--- src/rtl/width_conv_fifo.sv ---
`default_nettype none
// ============================================================================
// Module      : width_conv_fifo
// Description : Circular FIFO that accepts RATIO*OUT_W-bit beats and returns
//               OUT_W-bit words one at a time. It supports concurrent read and
//               write, reports occupancy and almost-full, selects lane order
//               and clears synchronously on flush. The head word falls
//               through to the output.
// Revision    : 1.0 - initial release
// ============================================================================
module width_conv_fifo #(
    parameter int OUT_W     = 8,
    parameter int RATIO     = 2,
    parameter int DEPTH     = 32,
    parameter int AF_THRESH = 24,
    parameter int MSB_FIRST = 0
) (
    input  logic                     clk,
    input  logic                     rstn,
    input  logic                     flush,
    input  logic                     in_valid,
    output logic                     in_ready,
    input  logic [OUT_W*RATIO-1:0]   in_data,
    output logic                     out_valid,
    input  logic                     out_ready,
    output logic [OUT_W-1:0]         out_data,
    output logic [$clog2(DEPTH):0]   level,
    output logic                     almost_full
);

    localparam int c_AW = $clog2(DEPTH);
    localparam int c_LW = c_AW + 1;

    // Pointer step per beat and level limits, sized to their destinations
    localparam logic [c_AW-1:0] c_WR_STEP   = c_AW'(RATIO);
    localparam logic [c_LW-1:0] c_LVL_WR    = c_LW'(RATIO);
    localparam logic [c_LW-1:0] c_LVL_BOTH  = c_LW'(RATIO - 1);
    localparam logic [c_LW-1:0] c_LVL_SPACE = c_LW'(DEPTH - RATIO);
    localparam logic [c_LW-1:0] c_LVL_AF    = c_LW'(AF_THRESH);

    logic [OUT_W-1:0] r_mem [DEPTH];
    logic [c_AW-1:0]  r_wr_ptr;
    logic [c_AW-1:0]  r_rd_ptr;
    logic [c_LW-1:0]  r_level;

    logic             w_in_ready;
    logic             w_out_valid;
    logic             w_wr_fire;
    logic             w_rd_fire;
    logic [c_AW-1:0]  w_lane_addr [RATIO];

    // Handshake status depends only on the registered level, so there is
    // no combinational path from out_ready back to in_ready.
    assign w_in_ready  = (r_level <= c_LVL_SPACE);
    assign w_out_valid = (r_level != '0);
    assign w_wr_fire   = in_valid && w_in_ready;
    assign w_rd_fire   = w_out_valid && out_ready;

    assign in_ready    = w_in_ready;
    assign out_valid   = w_out_valid;
    assign out_data    = w_out_valid ? r_mem[r_rd_ptr] : '0;
    assign level       = r_level;
    assign almost_full = (r_level >= c_LVL_AF);

    // Destination address of each input lane; the pointer width makes the
    // addition wrap modulo DEPTH.
    for (genvar k = 0; k < RATIO; k++) begin : g_lane
        if (MSB_FIRST != 0) begin : g_msb_first
            assign w_lane_addr[k] = r_wr_ptr + c_AW'(RATIO - 1 - k);
        end else begin : g_lsb_first
            assign w_lane_addr[k] = r_wr_ptr + c_AW'(k);
        end
    end

    // Storage write: every lane of an accepted beat lands in one cycle;
    // a flush in the same cycle discards the beat.
    always_ff @(posedge clk) begin
        if (w_wr_fire && !flush) begin
            for (int k = 0; k < RATIO; k++) begin
                r_mem[w_lane_addr[k]] <= in_data[k*OUT_W +: OUT_W];
            end
        end
    end

    // Pointer and occupancy bookkeeping; flush overrides any handshake.
    always_ff @(posedge clk or negedge rstn) begin
        if (!rstn) begin
            r_wr_ptr <= '0;
            r_rd_ptr <= '0;
            r_level  <= '0;
        end else if (flush) begin
            r_wr_ptr <= '0;
            r_rd_ptr <= '0;
            r_level  <= '0;
        end else begin
            if (w_wr_fire) begin
                r_wr_ptr <= r_wr_ptr + c_WR_STEP;
            end
            if (w_rd_fire) begin
                r_rd_ptr <= r_rd_ptr + 1'b1;
            end
            case ({w_wr_fire, w_rd_fire})
                2'b10:   r_level <= r_level + c_LVL_WR;
                2'b01:   r_level <= r_level - 1'b1;
                2'b11:   r_level <= r_level + c_LVL_BOTH;
                default: r_level <= r_level;
            endcase
        end
    end

endmodule
`default_nettype wire

--- config.mk ---
export PLATFORM = asap7
export DESIGN_NAME = width_conv_fifo
export DESIGN_NICKNAME = d
export VERILOG_FILES = /design/src/rtl/width_conv_fifo.sv
export SDC_FILE = /design/constraint.sdc
export NUM_CORES = 1
export LEC_CHECK = 0
export BUFFER_PORTS_ARGS = -buffer_cell BUFx3_ASAP7_75t_R
export CAP_MARGIN = 20
export CORE_MARGIN = 1.5
export CORE_UTILIZATION = 40
export CORNER = BC
export CTS_CLUSTER_DIAMETER = 5
export CTS_CLUSTER_SIZE = 8
export DETAILED_ROUTE_END_ITERATION = 10
export GPL_TIMING_DRIVEN = 0
export PLACE_DENSITY = 0.7
export SYNTH_ARGS = -nofsm -noshare
export SYNTH_HDL_FRONTEND = slang
export SYNTH_SLANG_ARGS = --single-unit
export TNS_END_PERCENT = 30
--- constraint.sdc ---
# times in ps, capacitances in fF
create_clock -name clk -period 660 [get_ports clk]
set_clock_uncertainty 10 [all_clocks]
set_input_delay 132 -clock clk [delete_from_list [all_inputs] [get_ports clk]]
set_output_delay 132 -clock clk [all_outputs]
set_load 2 [all_outputs]
# Word level (Yosys, flattened, before mapping)
# Memories as Yosys holds them, arrays and structs flattened.
# Cells that the tools add are included.
# W data, S select, Z words.
[totals] reg_bits=16 mem_bits_rw=256 inputBits=21 output_inout_bits=17 mem_count=1
[op_classes] add_sub_neg=6 magnitude_cmp=2 n_eq_ne=3 n_mux=9 reduce_logical=8
[mem_list] memory="r_mem" depth=32 word_bits=8 read_ports=1 rd_ports_with_merged_regs=0 write_ports=2 line="41" rtl="logic [OUT_W-1:0] r_mem [DEPTH];"
[ops] op="$mux W5" n=4
[ops] op="$pmux W6 S3" n=1
[ops] op="$add A5 B1 Y5 const B" n=2
[ops] op="$mux W8" n=1
[ops] op="$add A6 B1 Y6 const B" n=1
[ops] op="$add A6 B2 Y6 const B" n=1
[ops] op="$ge A6 B5 Y1 const B" n=1
[ops] op="$le A6 B5 Y1 const B" n=1
[ops] op="$mux W6" n=1
[ops] op="$reduce_bool A6 Y1" n=1
[ops] op="$sub A6 B1 Y6 const B" n=1
[ops] op="$add A5 B2 Y5 const B" n=1
[ops] op="$eq A2 B2 Y1 const B" n=2
[ops] op="$reduce_bool A2 Y1" n=2
[ops] op="$reduce_bool A4 Y1" n=1
[ops] op="$logic_and A1 B1 Y1" n=3
[ops] op="$eq A2 B1 Y1 const B" n=1
[ops] op="$mux W1" n=2
[ops] op="$logic_not A1 Y1" n=1

# Longest topological paths before layout
# Gate-level depths: netlist (run 1).
[depth] depth_word=5 ltp_mapped=9 ltp_nobuf=6

# Worst setup path after synthesis (run 1)
# No wires, ideal clock.
[synth_timing] kind="register -> output" from="register r_rd_ptr[1]" to="output out_data[7]" t_arrival_ps=197.2 setup_slack_ps=320.8 stages_incl_launch_ff=9 path_cell_list="DFFASRHQNx1 -> BUFx2 -> INVx1 -> BUFx2 -> AO21x1 -> OA211x2 -> OR4x1 -> OA211x2 -> OAI22x1"
[synth_between] elab_chain_cells=2
[synth_rtl] element="from (decl)" line="43" rtl="logic [c_AW-1:0] r_rd_ptr;"
[synth_rtl] element="from (signal assigned)" line="100" rtl="r_rd_ptr <= r_rd_ptr + 1'b1;"
[synth_rtl] element="$mem_v2 Z32 W8"
[synth_rtl] element="$mux W8" line="61" rtl="assign out_data = w_out_valid ? r_mem[r_rd_ptr] : '0;"
[synth_rtl] element="to (decl)" line="26" rtl="output logic [OUT_W-1:0] out_data,"
# No other way between the ends.

# Final worst setup path (run 1)
[layout_timing] from="register r_rd_ptr[1]" to="output out_data[4]"
# Same word-level chain as after synthesis.

==> results of run 1 <==
## layout make-up
cell class	instances	area share (%)
Tie cell	15	0.3350
Buffer	116	5.182
Inverter	26	0.5807
Clock buffer	56	4.370
Multi-Input combinational cell	908	44.48
Timing Repair Buffer	36	1.608
Clock inverter	3	0.1266
Tap cell	154	2.293
Sequential cell	271	41.02
## kinds of logic after synthesis
| logic type | synth area share [%] |
|---|---|
| xor gates and xnor gates | 0.6280 |
| AOI/OAI and AO/OA | 27.76 |
| DFF | 44.94 |
| and+or+nand+nor | 20.33 |
| buffers and inverters | 6.313 |
| other | 0.02447 |
## state kept, by name (all words and copies together) (netlist names)
name,count
r_rd_ptr,5
r_mem,256
level,6
r_wr_ptr,4
## report_power, final
part | internal (mW) | switching (mW)
Clock | 0.326 | 0.236
Combinational | 0.324 | 0.332
Sequential | 0.802 | 0.0786
Total | 1.45 | 0.646
## cell usage in the layout (no fill, tap or decap), drive strengths merged
cell / instances
AO21: 309
DFFHQN: 256
NOR2: 215
BUF: 208
OA21: 67
AND2: 66
NAND2: 62
AO221: 45
INV: 29
AND3: 23
OR3: 19
AO22: 17
DFFASRHQN: 15
TIEHI: 15
AO32: 13
AND4: 13
OA211: 11
AOI21: 9
OAI22: 8
XNOR2: 6
OR4: 6
OAI21: 5
AO222: 4
AOI22: 2
OR2: 2
AND5: 2
AO211: 1
OR5: 1
OA22: 1
XOR2: 1
## how the worst max path moves through the flow
stage | start | to | slack [ps]
6_report | r_rd_ptr[1]$_DFFE_PN0P_ | out_data[4] | 185
5_1_grt | r_rd_ptr[1]$_DFFE_PN0P_ | out_data[1] | 175
4_1_cts | r_rd_ptr[1]$_DFFE_PN0P_ | out_data[4] | 187
3_5_place_dp | r_rd_ptr[1]$_DFFE_PN0P_ | out_data[4] | 267
3_3_place_gp | r_rd_ptr[1]$_DFFE_PN0P_ | out_data[4] | 266
2_1_floorplan | r_rd_ptr[1]$_DFFE_PN0P_ | out_data[7] | 321
## layer usage
| layer | global-route usage, % | up-vias | wire length [um] |
|---|---|---|---|
| M1 | - | 4758 | - |
| M5 | 1.479 | 4 | 97 |
| M7 | 0 | - | 0 |
| M2 | 23.11 | 7342 | 1789 |
| M4 | 2.843 | 121 | 655 |
| M3 | 18.64 | 1004 | 2219 |
| M6 | 0 | 0 | 5 |
## per-stage QoR
| step | total power, mW | std cells | hold WS (ps) |
|---|---|---|---|
| finish | 2.098 | 1585 | 34.57 |
| global route | 2.145 | 1585 | 35.77 |
| CTS | 2.089 | 1585 | 34.55 |
| detailed placement | 1.545 | 1526 | 33.91 |
| global placement | 1.544 | 1526 | 34.10 |
| floorplan | 1.399 | 1336 | 32.88 |
## critical path: cells and delay by family (launching register included)
kind / cells / cell delay [ps]
buffers and inverters: 5 / 122
flip-flops: 1 / 38
AO/OA/AOI/OAI: 4 / 85
==> reports/qor.yml, run 1 <==
sta:
  maxClockFrequency_mhz: 2106
  rsz0062_at_grt: "false"
  tightest_slew_ps: 96.02
  finalCritPeriodShare_pct: 71.95
  max_slew_margin_pct: 69.99
  setup_tns_ps: 0
  finalSetupViolations: 0
  setup_ws_ps: 185.2
  hold_violations: 0
  final_max_slew_viol_count: 0
  period_minus_slack_ps: 474.8
final_layout:
  fillCellCount: 2105
  multi_input_area_sq_um: 87.10
  diodes: 0
  nNetsFinal: 1437
  ff_latch_area_sq_um: 80.34
  final_util_pct: 44.61
  fin_area_sq_um: 195.8
  syn_to_final_growth_pct: 9.543
  layout-drive-gt1-share_pct: 26.83
setup_path:
  crit_arrival_ps: 333
  r2r_setup_slack_ps: 391
  end_kind: "output pin"
  cp_common_cell: "BUFx2"
  timing.rr.start: "level[3]$_DFFE_PN0P_"
  crit_slowest_cell: "DFFASRHQNx1"
  crit_chain: "BUFx2 -> INVx1 -> BUFx2 -> BUFx2 -> AO21x1 -> AO221x1 -> AO32x1 -> OAI22x1 -> BUFx3"
  crit_fanout: 10
  rr_endpoint: "r_mem[21][6]$_DFFE_PP_"
  path_class: "reg2out"
  reg2reg_depth: 8
  worstPathRequired_ps: 518
  slowest_delay_ps: 38
  startpoint_type: "flip-flop"
clocking:
  ctsResizeCount: 0
  clkLatencyLatePin_ps: 74
  clk_path_buf_depth: 3
  cts_tree: "built"
  cts_setup_buffers: 0
  cts.clk_slew.worst_paths_ps: 11
  cts-root-buf: "BUFx4"
  htree_levels: 2
  hold_buffers: 0
  clock_sinks: 271
  cts-buffers-inserted: 42
route:
  vias: 13230
  antenna_left: 0
  wire_per_inst_um: 3.008
  wirelength_um: 4767
  drt_first_pass_iters: 5
  drt_iter0_markers: 291
  vias_per_cell: 8.346
  route.detailed.drc: 0
placed_design:
  gp_congestion: 0.6101
  place_ws_ps: 266.5
  io_buffers: 36
  placed_area_sq_um: 187.0
  dpl.hpwl_um: 3267
floorplanning:
  io_pins: 38
  chipWidth_um: 24.14
  die_y_um: 24.14
  core-area_sq_um: 439.0
  initial_core_util_pct: 40.72
  die-area_sq_um: 582.7
  rows: 77
hold_path:
  holdPathEnd: "r_mem[20][5]$_DFFE_PP_"
  min_from: "r_mem[20][5]$_DFFE_PP_"
  min_path_cells: 2
  hp-class: "reg2reg"
job:
  maxCapViolations: 0
logic_synthesis:
  synth_cell_types: 35
  synthTopCellsByArea: "DFFHQNx1 42%, AO21x1 15%, NOR2x1 11%"
  yosysWarnings: 1
  async_reset_ff_share_pct: 5.535
  ys_seq_area_share_pct: 44.94
  synth_top_area_share_pct: 41.76
  synth_top_area_cell: "DFFHQNx1"
  synth_flop_cell: "DFFHQNx1"
  netlist_instances: 1322
  yosysMostFrequentCell: "AO21x1"
  synth_common_cells: "309 x AO21x1, 256 x DFFHQNx1, 215 x NOR2x1"
  avgSynthCellArea_sq_um: 0.1352
  synth-seq-cells: 271
  syn_area_sq_um: 178.8
global_route:
  grt_max_degree: 16
  grt_pass1_vias: 11380
  grt.overflow.total: 0
  grt_pass1_wl_um: 6840
  track_usage_pct: 9.460
power_and_ir_drop:
  vdd_ir_drop_max_mv: 3.609
  p_per_area_nw_per_um2: 10710
  leakage_nw: 128.3
outcome:
  status: "completed"
Note: power is estimated with default switching activity, not from simulation.
==> inputs of run 2 (changes only) <==
--- a/config.mk
+++ b/config.mk
@@ -5,6 +5,7 @@
 export SDC_FILE = /design/constraint.sdc
 export NUM_CORES = 1
 export LEC_CHECK = 0
+export ABC_AREA = 1
 export BUFFER_PORTS_ARGS = -buffer_cell BUFx3_ASAP7_75t_R
 export CAP_MARGIN = 20
 export CORE_MARGIN = 1.5
==> constraint.sdc (replaced) <==
# times in ps, capacitances in fF
create_clock -name clk -period 480 [get_ports clk]
set_clock_uncertainty 10 [all_clocks]
set_input_delay 96 -clock clk [delete_from_list [all_inputs] [get_ports clk]]
set_output_delay 96 -clock clk [all_outputs]
set_load 2 [all_outputs]
==> reports/qor.yml, run 2 <==
power_and_ir_drop:
  p_seq_share_pct: 33.3
  combPwrFrac_pct: 29.0
  p_per_area_nw_per_um2: 15860
  cell_internal_pwr_mw: 2.404
  vdd_ir_drop_max_mv: 9.602
  leakage_nw: 150.6
  switching_power_mw: 1.010
  clockPowerShare_pct: 37.8
  switching_share_pct: 29.59
clocking:
  ctsResizeCount: 0
  clkLatencyLatePin_ps: 69
  cts-buffers-inserted: 42
  clk_path_buf_depth: 3
  htree_levels: 2
  cts_setup_buffers: 0
  clock_sinks: 271
  cts.clk_slew.worst_paths_ps: 8
  hold_buffers: 0
  cts_tree: "built"
  cts-root-buf: "BUFx8"
global_route:
  busiest_layer: "M2"
  grt_use_m2_pct: 24.01
  use_m3_pct: 19.94
  grt_pass1_wl_um: 7581
  track_usage_pct: 10.05
  grt.overflow.total: 0
  grtUsagem4_pct: 3.346
  grt_pass1_vias: 12380
  grt_max_degree: 16
sta:
  whs_ps: 16.93
  final_max_slew_viol_count: 0
  setup_ws_ps: 24.74
  max_slew_margin_pct: 67.12
  period_minus_slack_ps: 455.3
  rsz0062_at_grt: "false"
  finalCritPeriodShare_pct: 94.85
  setup_tns_ps: 0
  finalSetupViolations: 0
  maxClockFrequency_mhz: 2197
  tightest_slew_ps: 105.2
  hold_violations: 0
placed_design:
  io_buffers: 31
  gp_congestion: 0.6291
  place_ws_ps: 101.3
  dpl.hpwl_um: 3663
hold_path:
  hp-class: "in2async"
logic_synthesis:
  synth_cell_types: 37
  yosysWarnings: 1
  netlist_instances: 1511
  synth_flop_cell: "DFFHQNx1"
  ys_seq_area_share_pct: 41.87
  synth-seq-cells: 271
  synthTopCellsByArea: "DFFHQNx1 39%, OA21x2 9.3%, NAND2x1 8.2%"
  async_reset_ff_share_pct: 5.535
  avgSynthCellArea_sq_um: 0.1270
  synth_top_area_cell: "DFFHQNx1"
  synth_top_area_share_pct: 38.91
  syn_area_sq_um: 191.9
  synth_common_cells: "256 x DFFHQNx1, 179 x NAND2x1, 176 x AO21x1"
  yosysMostFrequentCell: "DFFHQNx1"
setup_path:
  crit_slowest_cell: "DFFASRHQNx1"
  critPathBufInv: 4
  path_class: "reg2out"
  worstPathRequired_ps: 374
  crit_chain: "BUFx2 -> NOR2x1 -> INVx2 -> BUFx3 -> OAI22x1 -> OR4x1 -> AO21x1 -> AO21x1 -> AOI21x1 -> BUFx3"
  crit_fanout: 10
  crit_family: "buffers and inverters"
  crit_arrival_ps: 349
  end_kind: "output pin"
  startpoint_type: "flip-flop"
  slowest_delay_ps: 38
route:
  wire_per_inst_um: 3.003
  drt_iter0_markers: 295
  vias_per_cell: 8.037
  wirelength_um: 5333
  route.detailed.drc: 0
  vias: 14270
  antenna_left: 0
  drt_first_pass_iters: 4
floorplanning:
  die_y_um: 24.90
  die-area_sq_um: 620.0
  initial_core_util_pct: 40.61
  rows: 80
  core-area_sq_um: 472.4
  io_pins: 38
  chipWidth_um: 24.90
final_layout:
  syn_to_final_growth_pct: 12.24
  final_util_pct: 45.59
  layout-drive-gt1-share_pct: 29.83
  diodes: 0
  largest_reg_flops: 256
  final_common_cell: "DFFHQNx1"
  nNetsFinal: 1621
  final_cell_mix: "256 x DFFHQNx1, 179 x NAND2x1, 176 x AO21x1, 175 x OA21x2, 143 x NOR2x1"
  fillCellCount: 2331
job:
  maxCapViolations: 0
outcome:
  status: "completed"
==> run 2: changes by cell type in the layout (fill, tap and decap cells not counted), sizes merged, moves of 11 or more <==
cell,delta
OR4,+49
OA21,+108
AO21,-87
NAND2,+132
OA211,-11
AND2,-56
AO221,-45
AO22,-16
AND4,-13
AND3,+112
INV,+91
NOR2,-69
OR3,-19
==> run 2: power by group through the flow <==
stage,clock (mW),sequential [mW],combinational (mW)
floorplan,0,1.15,0.791
global placement,0,1.16,0.971
detailed placement,0,1.15,0.977
CTS,1.29,1.14,0.981
global route,1.33,1.14,1.02
finish,1.29,1.14,0.989
==> run 2: stage by stage <==
| step | std cells | power (mW) | cell area [sq um] |
|---|---|---|---|
| finish | 1776 | 3.415 | 215.3 |
| global route | 1776 | 3.486 | 215.3 |
| floorplan | 1525 | 1.936 | 192.5 |
| CTS | 1776 | 3.410 | 215.3 |
| global placement | 1716 | 2.126 | 199.8 |
| detailed placement | 1716 | 2.131 | 199.8 |
==> run 2: final cells by class <==
class                           count  area, sq um  area share [%]
Clock buffer                       59        15.43           7.163
Sequential cell                   271        80.34           37.31
Inverter                          119        5.351           2.485
Tap cell                          160        4.666           2.167
Clock inverter                      1      0.07290         0.03385
Buffer                            120        10.31           4.787
Tie cell                           15       0.6561          0.3047
Multi-Input combinational cell   1000        95.82           44.50
Timing Repair Buffer               31        2.712           1.259
==> run 2: cells by family after synthesis <==
kind of cell | synth area share [%]
buffers and inverters | 8.162
other | 0.02280
xor gates and xnor gates | 0.8359
and+or+nand+nor | 26.03
adders and majority gates | 0.06839
AOI/OAI and AO/OA | 23.01
DFF | 41.87
==> run 2: worst register-to-register path: stages (launching register included) <==
cell and delay [ps]:
DFFASRHQNx1 56, NOR2x1 21, AOI21x1 10, OAI21x1 34, NOR2x2 27, AND2x4 33, NAND2x2 30, BUFx3 25
AO21x2 23
==> run 2: final timing paths <==
kind                                         startpoint                       to  slack [ps]  cells past startpoint
worst min register to register   r_mem[19][0]$_DFFE_PP_   r_mem[19][0]$_DFFE_PP_          35                      2
worst min-delay path                               rstn     level[5]$_DFFE_PN0P_          17                      1
min in group clk                 r_mem[19][0]$_DFFE_PP_   r_mem[19][0]$_DFFE_PP_          35                      2
max in group asynchronous                          rstn  r_wr_ptr[2]$_DFFE_PN0P_         427                      1
worst max-delay path            r_rd_ptr[0]$_DFFE_PN0P_              out_data[4]          25                     10
worst max register to register     level[3]$_DFFE_PN0P_   r_mem[23][4]$_DFFE_PP_         197                      8
==> run 2: metal layers <==
layer  vias up  wire length [um]
M7           -                 0
M6           0                 9
M5           2               111
M4         106               750
M3        1058              2512
M2        7912              1949
M1        5195                 -
==> inputs of run 3 (changes only) <==
--- a/config.mk
+++ b/config.mk
@@ -5,9 +5,10 @@
 export SDC_FILE = /design/constraint.sdc
 export NUM_CORES = 1
 export LEC_CHECK = 0
-export ABC_AREA = 1
 export BUFFER_PORTS_ARGS = -buffer_cell BUFx3_ASAP7_75t_R
 export CAP_MARGIN = 20
+export CELL_PAD_IN_SITES_DETAIL_PLACEMENT = 1
+export CELL_PAD_IN_SITES_GLOBAL_PLACEMENT = 1
 export CORE_MARGIN = 1.5
 export CORE_UTILIZATION = 40
 export CORNER = BC
@@ -15,7 +16,7 @@
 export CTS_CLUSTER_SIZE = 8
 export DETAILED_ROUTE_END_ITERATION = 10
 export GPL_TIMING_DRIVEN = 0
-export PLACE_DENSITY = 0.7
+export PLACE_DENSITY = 0.8
 export SYNTH_ARGS = -nofsm -noshare
 export SYNTH_HDL_FRONTEND = slang
 export SYNTH_SLANG_ARGS = --single-unit
==> reports/qor.yml, run 3 (synthesis results as in run 1) <==
outcome:
  status: "completed"
setup_path:
  startpoint_type: "flip-flop"
  worstPathRequired_ps: 374
  crit_fanout: 10
  startpoint: "r_rd_ptr[1]$_DFFE_PN0P_"
  r2r_setup_slack_ps: 210
  slowest_delay_ps: 38
  crit_slowest_cell: "DFFASRHQNx1"
  path_class: "reg2out"
  end_kind: "output pin"
  rr_endpoint: "r_mem[21][5]$_DFFE_PP_"
  crit_chain: "BUFx2 -> INVx1 -> BUFx2 -> BUFx2 -> AO21x1 -> AO221x1 -> AO32x1 -> OAI22x1 -> BUFx3"
  crit_arrival_ps: 339
  cp_common_cell: "BUFx2"
  reg2reg_depth: 8
  endpoint: "out_data[5]"
  timing.rr.start: "level[3]$_DFFE_PN0P_"
sta:
  finalCritPeriodShare_pct: 92.81
  rsz0062_at_grt: "false"
  whs_ps: 12.40
  finalSetupViolations: 0
  period_minus_slack_ps: 445.5
  final_max_slew_viol_count: 0
  hold_violations: 0
  maxClockFrequency_mhz: 2245
  max_slew_margin_pct: 68.91
  setup_ws_ps: 34.51
  tightest_slew_ps: 99.50
  setup_tns_ps: 0
clocking:
  clk_path_buf_depth: 3
  ctsResizeCount: 0
  clkLatencyLatePin_ps: 74
  hold_buffers: 0
  clock_sinks: 271
  cts-root-buf: "BUFx4"
  htree_levels: 2
  cts_tree: "built"
  cts.clk_slew.worst_paths_ps: 11
  cts_setup_buffers: 0
  cts-buffers-inserted: 42
power_and_ir_drop:
  switching_power_uw: 902.9
  leakage_nw: 128.7
  p_per_area_nw_per_um2: 14910
  power_mw: 2.925
  clockPowerShare_pct: 27.3
  switching_share_pct: 30.87
  vdd_ir_drop_max_mv: 6.381
  cell_internal_pwr_mw: 2.022
  p_seq_share_pct: 41.5
  combPwrFrac_pct: 31.2
global_route:
  grt_pass1_wl_um: 7280
  grt_max_degree: 16
  track_usage_pct: 10.06
  grt.overflow.total: 0
  grt_pass1_vias: 12000
route:
  drt_first_pass_iters: 4
  drt_iter0_markers: 280
  route.detailed.drc: 0
  vias: 13230
  wire_per_inst_um: 3.171
  antenna_left: 0
  vias_per_cell: 8.337
  wirelength_um: 5033
final_layout:
  largest_reg_flops: 256
  fillCellCount: 2658
  final_util_pct: 44.71
  instances_no_fill: 1587
  final_cell_mix: "309 x AO21x1, 256 x DFFHQNx1, 215 x NOR2x1, 89 x BUFx2, 67 x OA21x2"
  layout-drive-gt1-share_pct: 26.94
  nNetsFinal: 1437
  diodes: 0
  syn_to_final_growth_pct: 9.779
  final_common_cell: "AO21x1"
  fin_area_sq_um: 196.2
floorplanning:
  die-area_sq_um: 582.7
  io_pins: 38
  die_y_um: 24.14
  chipWidth_um: 24.14
  core-area_sq_um: 439.0
  initial_core_util_pct: 40.72
  rows: 77
placed_design:
  dpl.hpwl_um: 3486
  dp_cells: 1526
  io_buffers: 36
  placed_area_sq_um: 187.0
  gp_congestion: 0.6256
  place_ws_ps: 117.4
job:
  maxCapViolations: 0
hold_path:
  hp-class: "in2async"
-- run 3: worst max-delay path: cells and delay by family (launching register included) --
family	cells	cell delay, ps
buffers and inverters	5	123
AO/OA/AOI/OAI	4	92
flip-flops	1	38
-- run 3: worst min-delay path by stage --
stage | slack [ps] | end | start
floorplan | 33 | r_mem[20][3]$_DFFE_PP_ | r_mem[20][3]$_DFFE_PP_
global placement | 34 | r_mem[20][3]$_DFFE_PP_ | r_mem[20][3]$_DFFE_PP_
detailed placement | 34 | r_mem[20][6]$_DFFE_PP_ | r_mem[20][6]$_DFFE_PP_
CTS | 11 | level[1]$_DFFE_PN0P_ | rstn
global route | 8 | level[1]$_DFFE_PN0P_ | rstn
finish | 12 | level[2]$_DFFE_PN0P_ | rstn
-- run 3: per-layer routing --
| layer | wire, um | part of all wire [%] | global-route usage (%) |
|---|---|---|---|
| M5 | 111 | 2.2 | 1.696 |
| M2 | 1916 | 38 | 24.53 |
| M4 | 670 | 13 | 3.079 |
| M3 | 2335 | 46 | 19.77 |
| M6 | 0 | 0 | 0 |
| M7 | 0 | 0 | 0 |
-- run 3: cell type report --
class / count / area [sq um] / share of cell area, %
buffer: 116 / 10.15 / 5.171
timing repair buffer: 36 / 3.149 / 1.605
inverter: 26 / 1.137 / 0.5795
multi-input combinational: 908 / 87.10 / 44.38
tie: 15 / 0.6561 / 0.3343
tap: 154 / 4.491 / 2.288
clock inverter: 3 / 0.2187 / 0.1114
clock buffer: 58 / 9.010 / 4.591
sequential: 271 / 80.34 / 40.94
-- run 3: power groups by stage --
stage / registers [mW] / logic (mW) / clock network, mW
after floorplan: 1.22 / 0.699 / 0
after global placement: 1.24 / 0.894 / 0
after detailed placement: 1.24 / 0.900 / 0
after CTS: 1.21 / 0.904 / 0.799
after global routing: 1.22 / 0.942 / 0.830
final: 1.21 / 0.912 / 0.800
